==> config.mk <==
export PLATFORM = asap7
export DESIGN_NAME = tff_universal_reg
export DESIGN_NICKNAME = d
export VERILOG_FILES = /design/src/rtl/tff_universal_reg.sv
export SDC_FILE = /design/constraint.sdc
export NUM_CORES = 1
export LEC_CHECK = 0
export BUFFER_PORTS_ARGS = -buffer_cell BUFx4_ASAP7_75t_R
export CORE_ASPECT_RATIO = 0.7
export CORE_MARGIN = 3
export CORE_UTILIZATION = 29
export CORNER = BC
export CTS_BUF_LIST = BUFx4_ASAP7_75t_R BUFx8_ASAP7_75t_R
export CTS_CLUSTER_SIZE = 16
export DETAILED_ROUTE_END_ITERATION = 6
export PLACE_DENSITY = 0.58
export SETUP_SLACK_MARGIN = 2.0
export SYNTH_ARGS = -nofsm -noshare
export SYNTH_HDL_FRONTEND = slang
export SYNTH_SLANG_ARGS = --single-unit
==> constraint.sdc <==
# times in ps, capacitances in fF
create_clock -name clk -period 200 [get_ports clk]
set_clock_uncertainty 15 [all_clocks]
set_input_delay 10 -clock clk [delete_from_list [all_inputs] [get_ports clk]]
set_output_delay 10 -clock clk [all_outputs]
set_load 5 [all_outputs]
==> src/rtl/tff_universal_reg.sv <==
// Universal flip-flop register: every bit is a T flip-flop (q <= q ^ t).
// D / T / JK / SR inputs are turned into a per-bit toggle vector t.
// Optional counter modes under macro TFF_UNIVERSAL_REG_COUNT_EN.
//
// Ports:
//   clk      rising-edge clock
//   rst      synchronous active-high reset (q=RESET_VAL, flags cleared)
//   en       update enable, 0 holds every bit
//   mode     000 D, 001 T, 010 JK, 011 SR, 100 up, 101 down, 11x hold
//   a        d / t / j / s operand
//   b        k / r operand (unused in D and T modes)
//   q, qn    register state and its complement
//   changed  one-cycle pulse after q changed value
//   sr_err   sticky SR set+reset conflict flag
//   wrap     one-cycle pulse after a counter wrap (0 without the macro)
module tff_universal_reg #(
    parameter int               WIDTH     = 4,
    parameter logic [WIDTH-1:0] RESET_VAL = '0
) (
    input  logic             clk,
    input  logic             rst,
    input  logic             en,
    input  logic [2:0]       mode,
    input  logic [WIDTH-1:0] a,
    input  logic [WIDTH-1:0] b,
    output logic [WIDTH-1:0] q,
    output logic [WIDTH-1:0] qn,
    output logic             changed,
    output logic             sr_err,
    output logic             wrap
);

    localparam logic [2:0] MODE_D  = 3'b000;
    localparam logic [2:0] MODE_T  = 3'b001;
    localparam logic [2:0] MODE_JK = 3'b010;
    localparam logic [2:0] MODE_SR = 3'b011;
`ifdef TFF_UNIVERSAL_REG_COUNT_EN
    localparam logic [2:0] MODE_UP = 3'b100;
    localparam logic [2:0] MODE_DN = 3'b101;
`endif

    logic [WIDTH-1:0] r_q;
    logic             r_changed;
    logic             r_sr_err;
    logic             r_wrap;

    logic [WIDTH-1:0] w_t;
    logic             w_sr_conf;
    logic             w_wrap;

`ifdef TFF_UNIVERSAL_REG_COUNT_EN
    // Bit i toggles when all lower bits are 1 (up) or all are 0 (down).
    logic [WIDTH-1:0] w_up;
    logic [WIDTH-1:0] w_dn;

    always_comb begin : cnt_chain
        logic c_up;
        logic c_dn;
        c_up = 1'b1;
        c_dn = 1'b1;
        w_up = '0;
        w_dn = '0;
        for (int i = 0; i < WIDTH; i++) begin
            w_up[i] = c_up;
            w_dn[i] = c_dn;
            c_up    = c_up & r_q[i];
            c_dn    = c_dn & ~r_q[i];
        end
    end
`endif

    always_comb begin
        w_t = '0;
        if (en) begin
            case (mode)
                MODE_D:  w_t = a ^ r_q;
                MODE_T:  w_t = a;
                MODE_JK: w_t = (a & ~r_q) | (b & r_q);
                // s=r=1 on a bit leaves that bit alone
                MODE_SR: w_t = (a & ~b & ~r_q) | (b & ~a & r_q);
`ifdef TFF_UNIVERSAL_REG_COUNT_EN
                MODE_UP: w_t = w_up;
                MODE_DN: w_t = w_dn;
`endif
                default: w_t = '0;
            endcase
        end
    end

    assign w_sr_conf = en && (mode == MODE_SR) && (|(a & b));

`ifdef TFF_UNIVERSAL_REG_COUNT_EN
    assign w_wrap = en && (((mode == MODE_UP) && (&r_q)) ||
                           ((mode == MODE_DN) && ~(|r_q)));
`else
    assign w_wrap = 1'b0;
`endif

    always_ff @(posedge clk) begin
        if (rst) begin
            r_q       <= RESET_VAL;
            r_changed <= 1'b0;
            r_sr_err  <= 1'b0;
            r_wrap    <= 1'b0;
        end else begin
            r_q       <= r_q ^ w_t;
            r_changed <= |w_t;
            r_wrap    <= w_wrap;
            if (w_sr_conf) begin
                r_sr_err <= 1'b1;
            end
        end
    end

    assign q       = r_q;
    assign qn      = ~r_q;
    assign changed = r_changed;
    assign sr_err  = r_sr_err;
    assign wrap    = r_wrap;

endmodule
==> run summary, run 1 <==
footprint of the multi-input gates = 7.04 sq um
status = finished, final reports clean
dpl cells = 139
Die ar. = 145 sq um
clk slew on worst S/H paths = 8 ps
Switching Power = 0.0576 mW
setup TNS = 0 ps
gr ovfl total = 0
vias in the first global route = 851
Worst path slowest cell = DFFHQNx1
Root Buffer = BUFx4
VDD IR-drop max = 2.08 mV
ys flop type = DFFHQNx1
DRC viols = 0
flops & latches, synth = 6
crit path launch type = flip-flop
Fmax = 6120 MHz
Critical Path Max Stage Delay = 46 ps
postcts setup bufs = 0
share of layout cells above drive strength 1 = 51.3%
Synth top area share = 16.9%
maxcap violations = 0
Arrival @ worst endpoint = 174 ps
post-route clock period utilization = 81.8%
largest net degree at the start of global routing = 18
hold depth = 3
first-pass GRT wire length = 408 microns
post-cts repair resize count = 0
Yosys Warn Count = 1
critical path type = reg2reg
Max-slew headroom = 86.5%
most frequent cells in the layout = 26 x BUFx4, 16 x INVx1, 7 x AND2x2, 7 x OA21x2, 7 x BUFx2
ANT nets after route = 0
IO Pins = 25
Leak Pwr = 8.34 nW
via/cell ratio = 5.50
cells after synthesis = 88
Slew Limit Fails = 0
Final Hold Fails = 0
worst path cell trace = INVx1 -> AO21x1 -> AOI21x1 -> AND2x2 -> OA31x2
Comb power frac = 42.9%
P&R area growth vs syn = 32.1%
Die W = 13.1 microns
Worst Setup End Kind = flip-flop
clk sinks = 6
via count = 819
Die Y = 11.0 microns
Int Pwr = 0.124 mW
most common cell after layout, fill and taps aside = BUFx4
# rows = 17
DRT M2 WL = 110 microns
WL final = 257 microns
post-synthesis sequential area ratio = 16.9%
Hold Slack = 6.06 ps
M3 routed WL = 84 microns
critical path fanouts, max = 5
router iterations before antenna repair = 2
Core Area = 32.5 sq um
Cell Pwr Density = 13200 mW/mm^2
sequential share of power = 29.0%
final number of setup-violating endpoints = 0
Slew @ Worst Pin = 43.1 ps
Post-Layout Cell Count = 149
DR WL/cell = 1.72 microns
switching share of total power = 31.7%
Initial Util = 31.9%
GRT Total Usage = 2.22%
synthesized cell area = 10.4 sq um
Nets = 131
HPWL after detailed placement = 230 microns
r2r worst-path depth = 5
Placer Congestion = 0.483
Clock Latency Late Sink = 34 ps
CTS Buf Count = 3
library cells used by synthesis = 30
CTS tree = built
H-tree levels = 1
worst hold path type = in2reg
asr flop ratio synth = 0%
Setup Slack @ Placement = 31.4 ps
RSZ-0062 raised after global routing = no
Port Buffers = 23
Clk pwr share = 28.1%
final instance area = 13.7 sq um
Final Util = 42.2%
average size of a mapped cell = 0.118 sq um
Initial DRC Count = 10
FF/Latch Area = 1.75 sq um
Filler cells = 190
Final WS setup = 36.5 ps
top cells by area, synth = DFFHQNx1 17%, AO31x2 9.0%, OA21x2 6.9%, INVx1 6.8%, AND2x2 5.9%
Bufs on Longest Clock Path = 2
ANT cells = 0
leading area contributor after synthesis = DFFHQNx1
Area after DPL = 12.9 sq um
crit path time final = 164 ps
Worst EP required = 210 ps
net count after synthesis = 102
Final Total Pwr = 0.181 mW
M4 WL = 46 microns
-- timing repair --
item,CTS,global route
setup endpoints to repair,0,0
endpoints found under the hold margin,5,0
hold buffers,7,0
-- cell families after synthesis --
| family | after synthesis | share of synthesized area, % |
|---|---|---|
| AO/OA/AOI/OAI | 33 | 43.2 |
| AND/OR/NAND/NOR | 26 | 24.8 |
| buffers and inverters | 22 | 14.8 |
| flip-flops | 6 | 16.9 |
| other | 1 | 0.422 |
-- layout make-up --
| class | count | share of cell area [%] |
|---|---|---|
| clock buffers | 3 | 2.24 |
| well taps | 34 | 7.24 |
| tie cells | 1 | 0.319 |
| repair buffers | 30 | 20.9 |
| inverters | 16 | 5.11 |
| multi-input cells | 59 | 51.4 |
| flip-flops and latches | 6 | 12.8 |
-- worst max-delay path, delay by kind of cell (launching register included) --
family	cells	cell delay (ps)
flip-flops	1	46
AND/OR/NAND/NOR	1	17
AO/OA/AOI/OAI	3	56
buffers and inverters	1	20
-- power by group through the flow --
stage               logic (mW)  registers, mW  clock network, mW
floorplan               0.0554         0.0559                  0
global placement        0.0751         0.0536                  0
detailed placement      0.0756         0.0537                  0
CTS                     0.0787         0.0527             0.0517
global route            0.0816         0.0528             0.0536
finish                  0.0778         0.0526             0.0510
-- layer usage --
| metal | share of wire (%) | global-route usage [%] |
|---|---|---|
| M2 | 43 | 4.63 |
| M3 | 33 | 3.00 |
| M4 | 18 | 2.38 |
| M5 | 5.8 | 1.11 |
| M6 | 0 | 0 |
| M7 | 0 | 0 |
-- worst paths after layout --
path / startpoint / to / slack (ps)
min: mode[0] / sr_err$_SDFFE_PP0P_ / 6
max reg2reg: q[2]$_SDFF_PP0_ / changed$_SDFF_PP0_ / 36
min reg2reg: sr_err$_SDFFE_PP0P_ / sr_err$_SDFFE_PP0P_ / 32
max: q[2]$_SDFF_PP0_ / changed$_SDFF_PP0_ / 36
-- synth_stat cells, types with 3 or more instances --
master / count
AOI21x1: 4
INVx1: 16
DFFHQNx1: 6
OA21x2: 7
OR4x1: 4
AND2x2: 7
AO21x1: 6
AO22x1: 3
AO31x2: 4
-- registers in the layout, summed over array words and instances (netlist names) --
register / flops
q: 4
sr_err: 1
changed: 1
(Power assumes the default switching activity.)
==> run 2, diff against run 1 <==
==> constraint.sdc (replaced) <==
# times in ps, capacitances in fF
create_clock -name clk -period 160 [get_ports clk]
set_clock_uncertainty 15 [all_clocks]
set_input_delay 8 -clock clk [delete_from_list [all_inputs] [get_ports clk]]
set_output_delay 8 -clock clk [all_outputs]
set_load 5 [all_outputs]
==> run summary, run 2 (same netlist as run 1, synthesis figures left out) <==
Final Hold Fails = 0
final number of setup-violating endpoints = 0
Bufs on Longest Clock Path = 2
# rows = 17
worst hold path type = in2reg
hold depth = 4
first-pass GRT wire length = 416 microns
WL final = 270 microns
HPWL after detailed placement = 243 microns
Core Area = 32.5 sq um
M4 WL = 50 microns
maxcap violations = 0
Die Y = 11.0 microns
R2R setup slack = 13 ps
router iterations before antenna repair = 4
Worst Setup End Kind = output pin
ANT cells = 0
crit path launch type = flip-flop
critical path type = reg2out
most frequent cells in the layout = 26 x BUFx4, 12 x INVx1, 7 x AND2x2, 7 x OA21x2
Slew Limit Fails = 0
Worst path slowest cell = DFFHQNx2
M3 routed WL = 88 microns
VDD IR-drop max = 2.33 mV
DR WL/cell = 1.76 microns
Final WS setup = 5.57 ps
Worst EP required = 137 ps
P&R area growth vs syn = 37.1%
crit path time final = 154 ps
Initial Util = 31.9%
Area after DPL = 13.5 sq um
status = finished, final reports clean
Initial DRC Count = 15
Setup Slack @ Placement = -2.55 ps
CTS Buf Count = 3
largest reg by FF count = q
Slew @ Worst Pin = 29.8 ps
Leak Pwr = 9.16 nW
IO Pins = 25
number of flip-flops under the largest register name = 4
GRT Total Usage = 2.30%
ANT nets after route = 0
Clk pwr share = 27.3%
Nets = 135
Die W = 13.1 microns
critical path fanouts, max = 4
gr ovfl total = 0
H-tree levels = 1
Switching Power = 0.0736 mW
postcts setup bufs = 0
largest net degree at the start of global routing = 17
Port Buffers = 23
vias in the first global route = 853
RSZ-0062 raised after global routing = no
share of layout cells above drive strength 1 = 59.7%
Filler cells = 180
final instance area = 14.2 sq um
via count = 879
r2r worst-path depth = 5
Arrival @ worst endpoint = 131 ps
Root Buffer = BUFx4
crit-path leading delay family = buffers and inverters
Post-Layout Cell Count = 153
post-route clock period utilization = 96.5%
Crit path buffers/inverters = 3
DRC viols = 0
Comb power frac = 44.6%
Clock Latency Late Sink = 33 ps
clk slew on worst S/H paths = 8 ps
Max-slew headroom = 90.7%
clk sinks = 6
via/cell ratio = 5.75
sequential share of power = 28.1%
Die ar. = 145 sq um
CTS tree = built
switching share of total power = 31.7%
worst path cell trace = BUFx3 -> INVx2 -> BUFx4
setup TNS = 0 ps
highest metal used = M5
Critical Path Max Stage Delay = 46 ps
Critical Path Stages = 3
DRT M2 WL = 120 microns
dpl cells = 145
Cell Pwr Density = 16300 mW/mm^2
Final Util = 43.8%
most common cell after layout, fill and taps aside = BUFx4
Int Pwr = 0.159 mW
Fmax = 6480 MHz
Placer Congestion = 0.499
-- run 2: power by group through the flow --
stage	Sequential (mW)	Clock (mW)	Combinational, mW
floorplan	0.0714	0	0.0693
detailed placement	0.0664	0	0.102
global route	0.0654	0.0662	0.109
finish	0.0652	0.0634	0.104
global placement	0.0664	0	0.101
CTS	0.0652	0.0643	0.105
-- run 2: path summary, 6_finish.rpt --
| path | endpoint | startpoint |
|---|---|---|
| max | q[3] | q[3]$_SDFF_PP0_ |
| min | q[3]$_SDFF_PP0_ | mode[2] |
| max reg2reg | q[0]$_SDFF_PP0_ | q[0]$_SDFF_PP0_ |
| min reg2reg | sr_err$_SDFFE_PP0P_ | sr_err$_SDFFE_PP0P_ |
-- run 2: timing repair --
action                    CTS  global route
hold buffers                5             0
hold endpoints to repair    5             0
resized for setup           0             0
-- run 2: layout make-up --
| class | instances | area (sq um) | area share (%) |
|---|---|---|---|
| multi-input combinational | 59 | 7.04 | 49.5 |
| sequential | 6 | 1.81 | 12.7 |
| tie | 1 | 0.0437 | 0.308 |
| timing repair buffer | 34 | 3.24 | 22.8 |
| inverter | 16 | 0.787 | 5.54 |
| tap | 34 | 0.991 | 6.97 |
| clock buffer | 3 | 0.306 | 2.15 |
-- run 2: worst reg2reg max path, delay by kind of cell, from the launching register on --
family | cells | stage delay [ps]
buffers and inverters | 2 | 30
and+or+nand+nor | 1 | 30
DFF | 1 | 45
AOI/OAI and AO/OA | 2 | 19
-- run 2: routing by layer --
metal / up-vias / track usage (%)
M1: 369 / -
M2: 463 / 4.97
M3: 36 / 3.04
M4: 11 / 2.52
M5: 0 / 1.00
M6: 0 / 0
M7: - / 0
-- run 2: stage by stage --
| stage | power, mW | hold slack [ps] |
|---|---|---|
| floorplan | 0.141 | -11.0 |
| global placement | 0.168 | 7.70 |
| detailed placement | 0.168 | 7.82 |
| CTS | 0.234 | 0.983 |
| global route | 0.240 | 2.49 |
| finish | 0.232 | 1.65 |
==> run 3, diff against run 2 <==
--- a/config.mk
+++ b/config.mk
@@ -7,7 +7,7 @@
 export LEC_CHECK = 0
 export BUFFER_PORTS_ARGS = -buffer_cell BUFx4_ASAP7_75t_R
 export CORE_ASPECT_RATIO = 0.7
-export CORE_MARGIN = 3
+export CORE_MARGIN = 0.5
 export CORE_UTILIZATION = 29
 export CORNER = BC
 export CTS_BUF_LIST = BUFx4_ASAP7_75t_R BUFx8_ASAP7_75t_R
==> run summary, run 3 (same netlist as run 1, synthesis figures left out) <==
first-pass GRT wire length = 345 microns
Die ar. = 48.9 sq um
ANT cells = 0
Die Y = 6.00 microns
crit path time final = 154 ps
worst hold path type = in2reg
P&R area growth vs syn = 37.7%
Bufs on Longest Clock Path = 2
DR WL/cell = 1.33 microns
Nets = 135
Cell Pwr Density = 16300 mW/mm^2
Hold Slack = 1.67 ps
clk slew on worst S/H paths = 8 ps
share of layout cells above drive strength 1 = 59.7%
final instance area = 14.3 sq um
Final Hold Fails = 0
Port Buffers = 23
critical path fanouts, max = 4
critical path type = reg2out
ANT nets after route = 0
switching share of total power = 31.8%
RR Startpoint = q[0]$_SDFF_PP0_
Setup crit start = q[0]$_SDFF_PP0_
GRT Total Usage = 5.60%
via count = 865
Root Buffer = BUFx4
vias in the first global route = 819
CTS Hold Buffers Added = 5
Leak Pwr = 9.16 nW
postcts setup bufs = 0
Clk pwr share = 27.6%
post-cts repair resize count = 0
RSZ-0062 raised after global routing = no
crit path launch type = flip-flop
Critical Path Sink = q[0]
CTS Buf Count = 3
Slew @ Worst Pin = 29.0 ps
M3 routed WL = 83 microns
r2r worst-path depth = 5
Placer Congestion = 0.472
most frequent cells in the layout = 26 x BUFx4, 12 x INVx1, 7 x AND2x2, 7 x OA21x2
M4 WL = 15 microns
Clock Latency Late Sink = 34 ps
Reg-to-Reg End = q[0]$_SDFF_PP0_
Fmax = 6490 MHz
DRC viols = 0
most common cell after layout, fill and taps aside = BUFx4
Worst Setup End Kind = output pin
Final WS setup = 5.97 ps
Switching Power = 0.0739 mW
via/cell ratio = 5.58
Arrival @ worst endpoint = 131 ps
Final Util = 41.5%
number of flip-flops under the largest register name = 4
post-route clock period utilization = 96.3%
highest metal used = M5
Max-slew headroom = 90.9%
maxcap violations = 0
Slew Limit Fails = 0
# rows = 18
Filler cells = 191
Comb power frac = 44.4%
status = finished, final reports clean
gr ovfl total = 0
Setup Slack @ Placement = -2.61 ps
DRT M2 WL = 105 microns
Initial DRC Count = 12
sequential share of power = 28.0%
R2R setup slack = 13 ps
Int Pwr = 0.159 mW
H-tree levels = 1
largest reg by FF count = q
IO Pins = 25
Area after DPL = 13.6 sq um
Worst EP required = 137 ps
clk sinks = 6
Core Area = 34.4 sq um
Initial Util = 30.2%
final number of setup-violating endpoints = 0
HPWL after detailed placement = 181 microns
largest net degree at the start of global routing = 17
router iterations before antenna repair = 2
WL final = 206 microns
Die W = 8.15 microns
CTS tree = built
VDD IR-drop max = 2.26 mV
[run 3: cell counts in the layout (fill, tap and decap cells not counted)]
Identical to the previous run, type by type.
[run 3: how the worst min path moves through the flow]
stage	from	end	slack [ps]	cells past startpoint
finish	mode[2]	q[3]$_SDFF_PP0_	2	4
global route	mode[2]	q[0]$_SDFF_PP0_	3	4
CTS	mode[2]	q[3]$_SDFF_PP0_	1	4
detailed placement	rst	q[0]$_SDFF_PP0_	8	2
global placement	rst	q[3]$_SDFF_PP0_	8	2
floorplan	rst	q[0]$_SDFF_PP0_	-11	1
[run 3: cell type report]
class	count	area [sq um]	share of cell area, %
Multi-Input combinational cell	59	7.04	49.3
Timing Repair Buffer	34	3.24	22.7
Sequential cell	6	1.81	12.7
Tap cell	36	1.05	7.35
Inverter	16	0.787	5.52
Clock buffer	3	0.306	2.15
Tie cell	1	0.0437	0.306
[run 3: power groups by stage]
stage | sequential (mW) | combinational (mW) | clock [mW]
after global routing | 0.0652 | 0.108 | 0.0673
after detailed placement | 0.0663 | 0.101 | 0
after CTS | 0.0651 | 0.104 | 0.0649
final | 0.0651 | 0.103 | 0.0643
after floorplan | 0.0714 | 0.0693 | 0
after global placement | 0.0664 | 0.100 | 0
[run 3: per-stage QoR]
| step | TNS [ps] | cells | power, mW |
|---|---|---|---|
| 2_1_floorplan | -23.1 | 88 | 0.141 |
| 3_5_place_dp | -2.61 | 147 | 0.167 |
| 3_3_place_gp | -1.67 | 147 | 0.167 |
| 4_1_cts | 0 | 155 | 0.234 |
| 6_report | 0 | 155 | 0.233 |
| 5_1_grt | 0 | 155 | 0.240 |
[run 3: critical path: stages, from the launching register on]
cell and delay [ps]:
DFFHQNx2 45, BUFx3 20, INVx2 9, BUFx4 22
[run 3: layer usage]
layer  up-vias  GRT usage, %
M7           -             0
M6           0             0
M5           0          1.88
M4          10          1.61
M3          43          9.22
M2         443          14.8
M1         369             -
